File: src/rtl/gate2_exerciser_pkg.sv
// Shared types and constants for the 2-input gate exerciser:
// FSM state encoding, vector sizing and reference truth tables.
package gate_tb_pkg;

  typedef enum logic [1:0] {
    IDLE  = 2'd0,
    WAIT  = 2'd1,
    CHECK = 2'd2
  } state_e;

  localparam int VEC_W   = 2;
  localparam int NUM_VEC = 4;

  // Bit i of each table is the expected y for {a,b} == i.
  localparam logic [NUM_VEC-1:0] TT_AND  = 4'b1000;
  localparam logic [NUM_VEC-1:0] TT_OR   = 4'b1110;
  localparam logic [NUM_VEC-1:0] TT_NAND = 4'b0111;
  localparam logic [NUM_VEC-1:0] TT_NOR  = 4'b0001;
  localparam logic [NUM_VEC-1:0] TT_XOR  = 4'b0110;
  localparam logic [NUM_VEC-1:0] TT_XNOR = 4'b1001;

  function automatic logic expected_y(input logic [NUM_VEC-1:0] tt,
                                      input logic [VEC_W-1:0]   idx);
    return tt[idx];
  endfunction

endpackage

File: src/rtl/gate2_exerciser_settle_timer.sv
// Load/decrement settle counter; zero_o flags when the hold time has elapsed.
module settle_timer
  import gate_tb_pkg::*;
#(
  parameter int CNT_W = 4
) (
  input  logic             clk,
  input  logic             rst_n,
  input  logic             load_i,
  input  logic             dec_i,
  input  logic [CNT_W-1:0] load_val_i,
  output logic [CNT_W-1:0] cnt_o,
  output logic             zero_o
);

  logic [CNT_W-1:0] cnt_q;
  logic [CNT_W-1:0] cnt_d;

  // Next count: load has priority over decrement.
  always_comb begin
    cnt_d = cnt_q;
    if (load_i) begin
      cnt_d = load_val_i;
    end else if (dec_i) begin
      cnt_d = cnt_q - {{(CNT_W-1){1'b0}}, 1'b1};
    end else begin
      cnt_d = cnt_q;
    end
  end

  // Count register with synchronous active-low reset.
  always_ff @(posedge clk) begin
    if (!rst_n) begin
      cnt_q <= {CNT_W{1'b0}};
    end else begin
      cnt_q <= cnt_d;
    end
  end

  assign cnt_o  = cnt_q;
  assign zero_o = (cnt_q == {CNT_W{1'b0}});

endmodule

File: src/rtl/gate2_exerciser.sv
// Walks a 2-input gate through all four input vectors, holds each for SETTLE
// cycles, then samples the gate output against TRUTH and reports the result.
module gate2_exerciser
  import gate_tb_pkg::*;
#(
  parameter logic [3:0] TRUTH  = TT_AND,
  parameter int         SETTLE = 2,
  parameter int         CNT_W  = 4
) (
  input  logic             clk,
  input  logic             rst_n,
  input  logic             start,
  output logic             dut_a,
  output logic             dut_b,
  input  logic             dut_y,
  output logic             busy,
  output logic             done,
  output logic             pass,
  output logic [3:0]       fail_mask,
  output logic [VEC_W-1:0] vec_idx
);

  localparam logic [CNT_W-1:0] LOAD_VAL = CNT_W'(SETTLE - 1);
  localparam logic [VEC_W-1:0] LAST_VEC = VEC_W'(NUM_VEC - 1);

  state_e           state_q;
  logic             dut_a_q;
  logic             dut_b_q;
  logic             busy_q;
  logic             done_q;
  logic             pass_q;
  logic [3:0]       fail_mask_q;
  logic [VEC_W-1:0] vec_idx_q;

  logic [3:0]       fail_mask_d;
  logic [VEC_W-1:0] vec_idx_d;
  logic             mismatch;
  logic             tmr_load;
  logic             tmr_dec;
  logic             tmr_zero;
  logic [CNT_W-1:0] tmr_cnt;

  settle_timer #(
    .CNT_W (CNT_W)
  ) u_settle_timer (
    .clk        (clk),
    .rst_n      (rst_n),
    .load_i     (tmr_load),
    .dec_i      (tmr_dec),
    .load_val_i (LOAD_VAL),
    .cnt_o      (tmr_cnt),
    .zero_o     (tmr_zero)
  );

  // Compare logic and timer control derived from current state.
  always_comb begin
    mismatch    = (dut_y != expected_y(TRUTH, vec_idx_q));
    fail_mask_d = fail_mask_q;
    if (mismatch) begin
      fail_mask_d[vec_idx_q] = 1'b1;
    end else begin
      fail_mask_d = fail_mask_q;
    end
    vec_idx_d = vec_idx_q + {{(VEC_W-1){1'b0}}, 1'b1};
    tmr_load  = ((state_q == IDLE) && start) ||
                ((state_q == CHECK) && (vec_idx_q != LAST_VEC));
    tmr_dec   = (state_q == WAIT) && !tmr_zero;
  end

  // Sequencer FSM with all outputs registered.
  always_ff @(posedge clk) begin
    if (!rst_n) begin
      state_q     <= IDLE;
      dut_a_q     <= 1'b0;
      dut_b_q     <= 1'b0;
      busy_q      <= 1'b0;
      done_q      <= 1'b0;
      pass_q      <= 1'b0;
      fail_mask_q <= 4'b0000;
      vec_idx_q   <= {VEC_W{1'b0}};
    end else begin
      done_q <= 1'b0;
      case (state_q)
        IDLE: begin
          if (start) begin
            vec_idx_q   <= {VEC_W{1'b0}};
            dut_a_q     <= 1'b0;
            dut_b_q     <= 1'b0;
            fail_mask_q <= 4'b0000;
            pass_q      <= 1'b0;
            busy_q      <= 1'b1;
            state_q     <= WAIT;
          end else begin
            state_q <= IDLE;
          end
        end
        WAIT: begin
          if (tmr_zero) begin
            state_q <= CHECK;
          end else begin
            state_q <= WAIT;
          end
        end
        CHECK: begin
          fail_mask_q <= fail_mask_d;
          if (vec_idx_q == LAST_VEC) begin
            done_q  <= 1'b1;
            busy_q  <= 1'b0;
            pass_q  <= (fail_mask_d == 4'b0000);
            dut_a_q <= 1'b0;
            dut_b_q <= 1'b0;
            state_q <= IDLE;
          end else begin
            vec_idx_q <= vec_idx_d;
            dut_a_q   <= vec_idx_d[1];
            dut_b_q   <= vec_idx_d[0];
            state_q   <= WAIT;
          end
        end
        default: begin
          state_q <= IDLE;
          busy_q  <= 1'b0;
        end
      endcase
    end
  end

  assign dut_a     = dut_a_q;
  assign dut_b     = dut_b_q;
  assign busy      = busy_q;
  assign done      = done_q;
  assign pass      = pass_q;
  assign fail_mask = fail_mask_q;
  assign vec_idx   = vec_idx_q;

endmodule

File: config.mk
export PLATFORM = asap7
export DESIGN_NAME = gate2_exerciser
export DESIGN_NICKNAME = d
export VERILOG_FILES = /design/src/rtl/gate2_exerciser_pkg.sv /design/src/rtl/gate2_exerciser_settle_timer.sv /design/src/rtl/gate2_exerciser.sv
export SDC_FILE = /design/constraint.sdc
export NUM_CORES = 1
export LEC_CHECK = 0
export BUFFER_PORTS_ARGS = -buffer_cell BUFx3_ASAP7_75t_R
export CELL_PAD_IN_SITES_DETAIL_PLACEMENT = 2
export CELL_PAD_IN_SITES_GLOBAL_PLACEMENT = 2
export CORE_UTILIZATION = 35
export CORNER = TC
export DETAILED_ROUTE_END_ITERATION = 10
export GPL_ROUTABILITY_DRIVEN = 0
export GPL_TIMING_DRIVEN = 1
export HOLD_SLACK_MARGIN = 5.0
export PLACE_DENSITY = 0.89
export SLEW_MARGIN = 5
export SYNTH_ARGS = -nofsm -noshare
export SYNTH_HDL_FRONTEND = slang
export SYNTH_SLANG_ARGS = --single-unit
File: constraint.sdc
# times in ps, capacitances in fF
create_clock -name clk -period 245 [get_ports clk]
set_input_delay 36.75 -clock clk [delete_from_list [all_inputs] [get_ports clk]]
set_output_delay 36.75 -clock clk [all_outputs]
set_load 0.5 [all_outputs]
; Word-level counts from Yosys, hierarchy flattened
; Cells that the tools add are included.
[totals]
memories = 0
romBits = 0
latchBits = 0
word_cells = 69
inputBits = 4
reg_bits = 17
ramBits = 0
[classes]
n_addsub = 2
n_mux = 27
shifts = 0
n_reduce_logical = 17
magnitude_cmp = 2
div_mod_pow = 0
n_eq_ne = 8
bitwise = 3
n_mul = 0
[op_table]
columns = op, n
row1 = $mux 1, 13
row2 = $reduce_and 3->1, 3
row3 = $logic_not 4->1, 2
row4 = $mux 4, 2
row5 = $pmux 4 s2, 1
row6 = $mux 2, 3
row7 = $ne 2x2->1 const B, 3
row8 = $pmux 1 s2, 3
row9 = $pmux 2 s3, 1
row10 = $eq 2x2->1 const B, 2
row11 = $logic_and 1x1->1, 4
row12 = $or 4x4->4, 1
row13 = $pmux 2 s2, 1
row14 = $reduce_and 2->1, 2
row15 = $reduce_bool 2->1, 2
row16 = $sub 4x1->4 const B, 1
row17 = $lt 2x3->1 const B, 1
row18 = $pmux 1 s3, 1
row19 = $add 2x1->2 const B, 1
row20 = $bmux 1 s2, 1
row21 = $demux 1 s2, 1
row22 = $eq 2x1->1 const B, 1
row23 = $ge 2x1->1 const B, 1
row24 = $logic_not 2->1, 1
row25 = 6 further kinds, 7

; Depth between registers and ports, before layout
; Gate-level depths: netlist (run 1).
[depth]
word_depth = 9
mapped_depth = 6

; Hierarchy
; Synthesis (run 1) repeated with hierarchy kept, for this count alone.
[unflattened]
hier_cells = 98
hier_area_um2 = 12.349
[modules_own_cells]
columns = mod, area_per_inst_um2, n_inst, cells_each
row1 = gate2_exerciser, 8.850, 1, 71
row2 = settle_timer, 3.499, 1, 27

; Worst setup path after synthesis (run 1)
; OpenSTA, ideal clock, no wires.
[synth_timing]
path_kind = register to register
startpoint = register u_settle_timer.cnt_q[2], in the netlist u_settle_timer.cnt_o[2]
endpoint = register u_settle_timer.cnt_q[1], in the netlist u_settle_timer.cnt_o[1]
t_arrival_ps = 196.6
slack_ps = 28.2
path_stages_with_launch = 5
path_buffers = 0
t_required_ps = 224.7
synth_period_minus_slack_ps = 216.8
setup_ps = 20.3
cell_sequence = DFFHQNx1 -> AND4x1 -> OR4x2 -> XOR2x2 -> AND3x1
[synth_via]
elab_chain_len = 3
[synth_lines]
columns = item, line
row1 = "start, declared", gate2_exerciser_settle_timer.sv:16  ; logic [CNT_W-1:0] cnt_q;
row2 = "start signal, assigned", gate2_exerciser_settle_timer.sv:34  ; cnt_q <= {CNT_W{1'b0}};
row3 = "start signal, assigned", gate2_exerciser_settle_timer.sv:36  ; cnt_q <= cnt_d;
row4 = $logic_not 4->1, gate2_exerciser_settle_timer.sv:41  ; assign zero_o = (cnt_q == {CNT_W{1'b0}});
row5 = $logic_not 1->1, gate2_exerciser.sv:67  ; tmr_dec = (state_q == WAIT) && !tmr_zero;
row6 = $logic_and 1x1->1, gate2_exerciser.sv:67
; Every way passes these cells.
; A chain may end at the register's enable or synchronous reset.

; Final worst setup path (run 1)
[layout_timing]
startpoint = register vec_idx_q[0], in the netlist vec_idx[0]
endpoint = output port vec_idx[0]
[layout_lines]
columns = item, line
row1 = "start, declared", gate2_exerciser.sv:33  ; logic [VEC_W-1:0] vec_idx_q;
row2 = "start signal, assigned", gate2_exerciser.sv:80  ; vec_idx_q <= {VEC_W{1'b0}};
row3 = "start signal, assigned", gate2_exerciser.sv:86  ; vec_idx_q <= {VEC_W{1'b0}};
row4 = "start signal, assigned", gate2_exerciser.sv:114  ; vec_idx_q <= vec_idx_d;
row5 = "end, declared", gate2_exerciser.sv:20  ; output logic [VEC_W-1:0] vec_idx
; No word-level cell between the ends.

==> results.txt, run 1 <==
Startpoint Class: flop
Finished Cell Area: 14.7 um2
CTS tree: done
Hold slack: 16.8 ps
Maximum capacitance violations: 0
Worst-path clk slew: 30 ps
Drt via density: 5.76
Slew Limit Headroom: 79.1%
Clock Skews: 3.64 ps
# rows: 21
Area grow syn2layout: 20.1%
DRT Pass-1 Iters: 2
Die ar.: 62.7 um2
Sequential share of power: 55.3%
I/O pins: 15
Initial Util: 36.7%
Worst Path Max Fanout: 8
Die W: 7.92 um
Height of the die: 7.92 um
Post-route DRC: 0
Int Pwr: 116 uW
Comb pwr share: 18.1%
Total gr overflow: 0
Tmin final: 221 ps
GRT Total Usage: 5.43%
I/O Buffers: 14
CTS hold repair buffers: 0
Outcome: complete, no violations
Post-cts resize count: 0
# diodes: 0
Worst VDD drop: 0.00566 V
Leak: 14.3 nW
Clk buf depth: 2
Final Hold Viols: 0
Max-slew violation count: 0
Period utilization: 90.3%
RSZ-0062 raised after global routing: false
Net total in the final layout: 117
Sequential fraction of the synthesis area: 40.4%
Final setup margin: 23.7 ps
Mapped Cells: 96
Net Switching: 43.1 uW
Setup Viol. Count Final: 0
Setup WS pre-CTS: 27.7 ps
DP Area: 14.4 um2
Postcts setup bufs: 0
Sink Count: 17
Antenna viol nets, final: 0
Total power: 160 uW
Sw Share: 27.0%
Pin count of the biggest net entering global routing: 19
Core Footprint: 33.4 um2
Per-cell routed wire length: 1.58 um
H-tree levels: 1
Share of cells above drive strength 1: 47.3%
Vias in the first global route: 905
Register bit count reported by yosys: 17
Max Fclk: 4520 MHz
Syn Nets: 100
Hold Crit Class: in2reg
Syn avg cell area: 0.128 um2
DR vias: 887
Ys Warns: 1
Worst Path Required: 208 ps
CP Capture Type: output port
Setup_tns: 0 ps
Root buffer cell: BUFx2
Yosys cell types: 22
Total Wirelength: 244 um
Detailed placement HPWL: 192 um
CP Class: reg2out
Synthesized area: 12.3 um2
Most frequent cells in the layout: 18 x BUFx3, 17 x DFFHQNx1, 14 x INVx1
Worst Tran Pin Value: 67.0 ps
Commonest non-fill, non-tap cell in the layout: BUFx3
Pwr Density: 10800 mW/mm2
TritonCTS Buffers: 3
Clock insertion delay at the later pin of the skew report: 45 ps
Initial DRC Count: 29
Crit path DAT: 185 ps
Global-route wire length before repair: 405 um
Clock Power Share: 26.7%
cells by family (layout without fill, tap and decap cells):
family                 after synthesis  after routing  share of synthesized area [%]
flip-flops                          17             17                           40.4
AND/OR/NAND/NOR                     33             33                           24.6
XOR/XNOR                             2              2                           2.62
AO/OA/AOI/OAI                       23             23                           21.5
buffers and inverters               21             37                           10.8
metal layers:
metal	track usage (%)	wire length [um]	vias up
M1	-	-	350
M2	11.1	94	494
M3	10.9	122	29
M4	1.38	12	14
M5	3.29	15	0
M6	0	0	0
M7	0	0	-
synthesized netlist by cell type:
| master | instances | area (um2) |
|---|---|---|
| OR2x2 | 1 | 0.0875 |
| NAND2x1 | 5 | 0.437 |
| NOR2x1 | 5 | 0.437 |
| AND3x1 | 6 | 0.525 |
| XOR2x2 | 1 | 0.160 |
| OR4x2 | 1 | 0.117 |
| OR3x2 | 1 | 0.102 |
| BUFx2 | 1 | 0.0729 |
| AO21x1 | 2 | 0.175 |
| AND4x1 | 4 | 0.408 |
| DFFHQNx1 | 17 | 4.96 |
| BUFx3 | 3 | 0.262 |
| OAI22x1 | 6 | 0.875 |
| OA21x2 | 10 | 1.02 |
| INVx1 | 14 | 0.612 |
| INVx4 | 1 | 0.0875 |
| OA211x2 | 4 | 0.467 |
| AND2x2 | 9 | 0.787 |
| AND4x2 | 1 | 0.117 |
| AO21x2 | 1 | 0.102 |
| XNOR2x2 | 1 | 0.160 |
| BUFx6f | 2 | 0.292 |
final timing paths:
check,cells past startpoint,to,start,slack [ps]
max,2,vec_idx[0],vec_idx[0]$_SDFFE_PN0P_,24
min reg2reg,1,state_q[1]$_SDFF_PN0_,u_settle_timer.cnt_o[3]$_SDFFE_PP0P_,63
min,3,fail_mask[3]$_SDFFE_PN0P_,dut_y,17
max reg2reg,4,u_settle_timer.cnt_o[1]$_SDFFE_PP0P_,u_settle_timer.cnt_o[0]$_SDFFE_PN0P_,29
power groups by stage:
stage	Sequential [mW]	Combinational [mW]	Clock (mW)
after floorplan	0.0903	0.0253	0
after global placement	0.0917	0.0282	0
after detailed placement	0.0918	0.0288	0
after CTS	0.0882	0.0290	0.0437
after global routing	0.0884	0.0302	0.0459
final	0.0882	0.0288	0.0425
cell type report:
cell class	count	area, um2
sequential	17	4.96
multi-input combinational	58	5.98
tap	42	1.22
inverter	15	0.700
fill	235	18.6
clock buffer	4	0.292
timing repair buffer	18	1.57
critical path: stages (launching register included):
cell      delay, ps
DFFHQNx1         81
INVx1            32
BUFx3            26
state kept, by name, indices dropped and copies added, names as in the netlist:
name                  flops
fail_mask                 4
pass                      1
state_q                   2
u_settle_timer.cnt_o      4
busy                      1
done                      1
vec_idx                   2
dut_b                     1
dut_a                     1
per-stage QoR:
| stage | util [%] | cells |
|---|---|---|
| CTS | 44.1 | 154 |
| floorplan | - | 96 |
| detailed placement | 43.3 | 150 |
| global placement | 43.3 | 150 |
| finish | 44.1 | 154 |
| global route | 44.1 | 154 |
(Power assumes the default switching activity.)
==> run 2, diff against run 1 <==
ABC_AREA = 1   (was unset)
CORE_UTILIZATION = 36   (was 35)
MAX_ROUTING_LAYER = M5   (was unset)
PLACE_DENSITY = 0.9   (was 0.89)
SKIP_LAST_GASP = 1   (was unset)
==> run 2 against run 1 <==
  * Clock-buffer cell count unchanged
  * Sequential share of layout area decreased by 2.0 points
  * Critical endpoint is now u_settle_timer.cnt_o[2]$_SDFFE_PP0P_
  * Synthesized cell count is 4.2% higher
==> results.txt, run 2 <==
DRT Pass-1 Iters: 2 (unchanged)
Worst-path clk slew: 34 ps (+4 ps)
Final Hold Viols: 0 (unchanged)
Initial Util: 38.1% (+1.4 points)
Finished Cell Area: 15.7 um2 (+6.3%)
Int Pwr: 134 uW (+16%)
Area contributors post-synth: DFFHQNx1 39%, AOI21x1 8.2%, AO21x1 6.1%, NOR2x2 5.7%, INVx1 4.8%
Hold Crit Class: in2reg
Sw Share: 29.4% (+2.3 points)
DR vias: 817 (-7.9%)
Leak: 14.5 nW (+1.8%)
CTS hold repair buffers: 0 (unchanged)
CP Capture Type: flop
Most frequent cells in the layout: 17 x DFFHQNx1, 15 x BUFx3, 14 x INVx1
Share of the synthesized area in the top cell type: 38.6% (-1.8 points)
Per-cell routed wire length: 1.53 um (-3.4%)
Share of cells above drive strength 1: 37.3% (-10 points)
Top_reg_cell synth: DFFHQNx1
Worst r2r path cells: 5 (+1)
Maximum capacitance violations: 0 (unchanged)
Critical R2R Capture: u_settle_timer.cnt_o[2]$_SDFFE_PP0P_
DP Area: 15.2 um2 (+5.6%)
Sequential fraction of the synthesis area: 38.6% (-1.8 points)
Clock Skews: 5.43 ps (+1.79 ps)
Pwr Density: 12200 mW/mm2 (+12%)
Commonest non-fill, non-tap cell in the layout: DFFHQNx1
Area occupied by multi-input gates: 6.78 um2 (+13%)
Total gr overflow: 0 (unchanged)
Max-slew violation count: 0 (unchanged)
CP Class: reg2reg
I/O pins: 15 (unchanged)
Worst VDD drop: 0.00272 V (-52%)
CTS tree: done
H-tree levels: 1 (unchanged)
Antenna viol nets, final: 0 (unchanged)
Postcts setup bufs: 0 (unchanged)
Mapped Cells: 100 (+4.2%)
Top-count cell post-synth: DFFHQNx1
Post-synthesis async set-or-reset flop share: 0% (unchanged)
Ys Warns: 1 (unchanged)
Post-route DRC: 0 (unchanged)
Worst Path Required: 278 ps (+69 ps)
Post-cts resize count: 0 (unchanged)
Comb pwr share: 22.1% (+4.0 points)
Yosys cell types: 21 (-4.5%)
Startpoint Class: flop
Worst Tran Pin Value: 84.5 ps (+17.5 ps)
# diodes: 0 (unchanged)
Layout fillers: 211 (-10%)
# rows: 21 (unchanged)
Clock insertion delay at the later pin of the skew report: 46 ps (about the same)
Detailed placement HPWL: 207 um (+8.2%)
Critical Path End: u_settle_timer.cnt_o[2]$_SDFFE_PP0P_
R2R setup slack: 17 ps (-12 ps)
RSZ-0062 raised after global routing: false
Sink Count: 17 (unchanged)
Net Switching: 55.9 uW (+30%)
Sequential share of power: 48.0% (-7.3 points)
Pin count of the biggest net entering global routing: 11 (-8)
Slew Limit Headroom: 73.6% (-5.5 points)
Clock Power Share: 29.9% (+3.2 points)
Period utilization: 93.2% (+2.8 points)
Syn Nets: 104 (+4.0%)
Worst Path Max Fanout: 7 (-1)
Crit path DAT: 261 ps (+76 ps)
Synthesized area: 12.8 um2 (+4.8%)
Reg2Reg Launch Point: state_q[1]$_SDFF_PN0_
Largest area contributor in the netlist: DFFHQNx1
Clk buf depth: 2 (unchanged)
Max Fclk: 4380 MHz (-3.0%)
Syn avg cell area: 0.128 um2 (+0.56%)
Tmin final: 228 ps (+6.96 ps)
GRT Total Usage: 6.93% (+1.5 points)
Setup_tns: 0 ps (unchanged)
Root buffer cell: BUFx2
Core Footprint: 33.7 um2 (+0.92%)
Net total in the final layout: 123 (+5.1%)
I/O Buffers: 14 (unchanged)
Area grow syn2layout: 21.9%
Initial DRC Count: 12 (-59%)
Global-route wire length before repair: 399 um (-1.5%)
Register bit count reported by yosys: 17 (unchanged)
Outcome: complete, no violations
Setup Viol. Count Final: 0 (unchanged)
Height of the die: 7.97 um (+0.69%)
TritonCTS Buffers: 3 (unchanged)
Synth top cells by count: 17 x DFFHQNx1, 14 x INVx1, 9 x AO21x1, 9 x AOI21x1
Die ar.: 63.6 um2 (+1.4%)
Die W: 7.97 um (+0.69%)
Worst Setup SP: state_q[1]$_SDFF_PN0_
Total Wirelength: 245 um (+0.41%)
Vias in the first global route: 883 (-2.4%)
Register area: 4.96 um2 (unchanged)
Drt via density: 5.11 (-11%)
run 2: kinds of logic after synthesis:
logic type      share of synthesized area, %
simple gates                            31.2
compound gates                          20.3
buf+inv                                 8.63
flops                                   38.6
xor+xnor                                1.25
run 2: power groups by stage:
stage / clock network, mW / registers, mW / logic, mW
after CTS: 0.0577 / 0.0916 / 0.0425
after global placement: 0 / 0.0950 / 0.0417
final: 0.0569 / 0.0915 / 0.0421
after floorplan: 0 / 0.0940 / 0.0359
after detailed placement: 0 / 0.0953 / 0.0423
after global routing: 0.0596 / 0.0918 / 0.0442
run 2: worst min path at each step:
stage,from,slack (ps),cells past startpoint,end
after floorplan,rst_n,39,1,fail_mask[0]$_SDFFE_PN0P_
after global placement,rst_n,64,2,fail_mask[0]$_SDFFE_PN0P_
after detailed placement,rst_n,64,2,state_q[1]$_SDFF_PN0_
after CTS,rst_n,7,2,state_q[1]$_SDFF_PN0_
after global routing,rst_n,6,2,state_q[1]$_SDFF_PN0_
final,rst_n,7,2,state_q[1]$_SDFF_PN0_
run 2: area by class of cell:
type                            instances  area share, %
Clock buffer                            4           2.70
Inverter                               19           6.15
Multi-Input combinational cell         63           43.3
Sequential cell                        17           31.7
Tap cell                               42           7.82
Timing Repair Buffer                   15           8.38
run 2: worst max-delay path: stages, from the launching register on:
cell	delay, ps
DFFHQNx1	87
NOR2x2	39
NAND2x2	28
NAND2x2	16
OR2x6	33
NOR2x2	11
run 2: layer usage:
| layer | track usage [%] | vias to the layer above | wire [um] |
|---|---|---|---|
| M4 | 1.78 | 13 | 11 |
| M1 | - | 348 | - |
| M7 | - | - | 0 |
| M3 | 11.2 | 22 | 122 |
| M6 | - | 0 | 0 |
| M2 | 11.0 | 434 | 100 |
| M5 | 1.80 | 0 | 11 |
run 2: metrics by stage:
| stage | hold WS (ps) | cells | utilization [%] | power, mW | worst slack (ps) |
|---|---|---|---|---|---|
| floorplan | 39.3 | 100 | - | 0.130 | 31.7 |
| detailed placement | 64.0 | 156 | 45.2 | 0.138 | 20.2 |
| finish | 7.47 | 160 | 46.5 | 0.190 | 16.7 |
| CTS | 6.60 | 160 | 46.5 | 0.192 | 16.4 |
| global route | 5.59 | 160 | 46.5 | 0.196 | 8.74 |
| global placement | 63.7 | 156 | 45.2 | 0.137 | 25.3 |
==> run 3, diff against run 2 <==
SYNTH_HIERARCHICAL = 1   (was unset)
SYNTH_MINIMUM_KEEP_SIZE = 0   (was unset)
==> run 3 against run 2 <==
  * Area after synthesis grew 12%
  * Design area increased by 19%
  * Critical path depth rose by 3
  * Fmax is 4.5% lower
==> results.txt, run 3 <==
Outcome: complete, no violations
Worst path max stage delay: 66 ps (-21 ps)
M2 Resource Use GR: 10.4% (-0.61 points)
Share of cells above drive strength 1: 41.7% (+4.4 points)
I/O pins: 15 (unchanged)
Worst path cell trace: NAND2x2 > NOR3x2 > INVx1 > AND3x1 > NAND2x2 > INVx2 > OAI21x1 > AOI21x1
Hold Crit Class: in2reg
# rows: 23 (+9.5%)
Syn avg cell area: 0.123 um2 (-4.3%)
Pin count of the biggest net entering global routing: 10 (-1)
Setup WS pre-CTS: 3.21 ps (-17.0 ps)
Synthesized area: 14.4 um2 (+12%)
Slew Limit Headroom: 80.1% (+6.5 points)
Area contributors post-synth: DFFHQNx1 34%, AOI21x1 11%, NAND2x1 6.1%, NOR2x1 5.5%, AO21x1 4.9%
Hold slack: 8.74 ps (+1.27 ps)
Startpoint Class: flop
Inst Count DP: 186 (+19%)
Post-synthesis async set-or-reset flop share: 0% (unchanged)
Sink Count: 17 (unchanged)
H-tree levels: 1 (unchanged)
M4 GRT Util: 1.59% (-0.19 points)
Worst VDD drop: 0.00253 V (-7.0%)
Period utilization: 97.6% (+4.4 points)
TritonCTS Buffers: 3 (unchanged)
Root buffer cell: BUFx2
Top_reg_cell synth: DFFHQNx1
Most frequent cells in the layout: 30 x BUFx3, 17 x DFFHQNx1, 16 x INVx1
Clock Skews: 3.44 ps (-1.99 ps)
Yosys cell types: 25 (+19%)
GRT Total Usage: 7.04% (+0.11 points)
Commonest non-fill, non-tap cell in the layout: BUFx3
Share of the synthesized area in the top cell type: 34.5% (-4.1 points)
Area grow syn2layout: 29.2%
Total gr overflow: 0 (unchanged)
Clk buf depth: 2 (unchanged)
# diodes: 0 (unchanged)
Worst Path Max Fanout: 3 (-4)
CP Class: reg2reg
Net total in the final layout: 156 (+27%)
DRT Pass-1 Iters: 2 (unchanged)
Final Non-Filler Cells: 197 (+23%)
Clock insertion delay at the later pin of the skew report: 45 ps (about the same)
Crit-path slowest cell: DFFHQNx1
CP Capture Type: flop
Top-count cell post-synth: DFFHQNx1
CP top delay family: simple AND/OR/NAND/NOR gates
Post-route DRC: 0 (unchanged)
I/O Buffers: 14 (unchanged)
Height of the die: 8.32 um (+4.3%)
Sequential fraction of the synthesis area: 34.5% (-4.1 points)
Ys Warns: 33 (+32)
Global-route wire length before repair: 456 um (+14%)
Detailed placement HPWL: 219 um (+5.6%)
Vias in the first global route: 1015 (+15%)
Max-slew violation count: 0 (unchanged)
Worst Path Required: 277 ps (about the same)
Max Fclk: 4180 MHz (-4.5%)
DR vias: 998 (+22%)
Core Footprint: 38.9 um2 (+15%)
Initial Util: 37.0% (-1.2 points)
CTS tree: done
Maximum capacitance violations: 0 (unchanged)
Die W: 8.32 um (+4.3%)
Antenna viol nets, final: 0 (unchanged)
Worst Tran Pin Value: 63.7 ps (-20.7 ps)
Layout fillers: 277 (+31%)
Register bit count reported by yosys: 17 (unchanged)
Drt via density: 5.07 (-0.79%)
Total Wirelength: 274 um (+12%)
Synth top cells by count: 17 x DFFHQNx1, 16 x INVx1, 14 x AOI21x1, 10 x NAND2x1, 9 x NOR2x1
Leak: 17.6 nW (+21%)
Pwr Density: 11900 mW/mm2 (-2.1%)
M3 usage: 11.6% (+0.36 points)
Setup_tns: 0 ps (unchanged)
Largest area contributor in the netlist: DFFHQNx1
Mapped Cells: 117 (+17%)
Crit path DAT: 271 ps (+10 ps)
DP Area: 17.6 um2 (+16%)
Finished Cell Area: 18.6 um2 (+19%)
CP bufs+invs: 2 (+2)
Final Hold Viols: 0 (unchanged)
Busiest grt layer: M3
Setup Viol. Count Final: 0 (unchanged)
Most common cell on crit path: NAND2x2
Tmin final: 239 ps (+10.7 ps)
Die ar.: 69.2 um2 (+8.9%)
Worst-path clk slew: 31 ps (-3 ps)
Initial DRC Count: 11 (-1)
Per-cell routed wire length: 1.39 um (-9.2%)
Final setup margin: 6.00 ps (-10.7 ps)
-- run 3: final timing paths --
path,depth (start not counted),slack [ps],start,end
min reg2reg,2,66,busy$_SDFFE_PN0P_,busy$_SDFFE_PN0P_
max reg2reg,8,6,u_settle_timer/cnt_o[0]$_SDFFE_PN0P_,u_settle_timer/cnt_o[3]$_SDFFE_PN0P_
min,2,9,rst_n,state_q[1]$_SDFF_PN0_
max,8,6,u_settle_timer/cnt_o[0]$_SDFFE_PN0P_,u_settle_timer/cnt_o[3]$_SDFFE_PN0P_
-- run 3: kinds of logic after synthesis --
family                    count (synthesis)  share of synthesized area, %
and+or+nand+nor                          38                          28.7
buffers and inverters                    28                          10.9
DFF                                      17                          34.5
xor gates and xnor gates                  1                          1.22
other                                     2                         0.609
AOI/OAI and AO/OA                        31                          24.1
-- run 3: cell type report --
| class | instances | area [um2] | share of cell area (%) |
|---|---|---|---|
| Tie cell | 4 | 0.175 | 0.942 |
| Timing Repair Buffer | 30 | 2.62 | 14.1 |
| Clock buffer | 4 | 0.292 | 1.57 |
| Inverter | 26 | 1.36 | 7.30 |
| Sequential cell | 17 | 4.96 | 26.7 |
| Multi-Input combinational cell | 70 | 7.83 | 42.2 |
| Tap cell | 46 | 1.34 | 7.22 |
-- run 3: timing repair --
item	in CTS	in global routing
setup buffers	1	6
hold buffers	0	0
endpoints found under the setup margin	1	4
endpoints found under the hold margin	0	0
gates resized for setup	0	2
-- run 3: worst register-to-register path: cells and delay by family (launching register included) --
family	cells	stage delay, ps
simple gates	4	105
buf+inv	2	27
flops	1	66
compound gates	2	28
-- run 3: stage by stage --
| stage | total power [mW] | utilization, % |
|---|---|---|
| 2_1_floorplan | 0.159 | - |
| 3_3_place_gp | 0.171 | 45.2 |
| 3_5_place_dp | 0.173 | 45.2 |
| 4_1_cts | 0.214 | 46.2 |
| 5_1_grt | 0.229 | 47.8 |
| 6_report | 0.221 | 47.8 |
-- run 3: routing by layer --
layer | vias up | wire [um]
M6 | 0 | 0
M5 | 0 | 12
M3 | 20 | 146
M4 | 13 | 8
M2 | 541 | 107
M1 | 424 | -
M7 | - | 0
-- run 3: report_power, final --
part / total, mW / switching, mW / leakage [nW] / internal (mW)
clock: 0.0428 / 0.0261 / 0.273 / 0.0167
combinational: 0.0822 / 0.0463 / 13.5 / 0.0359
sequential: 0.0962 / 0.00538 / 3.76 / 0.0908
total: 0.221 / 0.0778 / 17.6 / 0.143
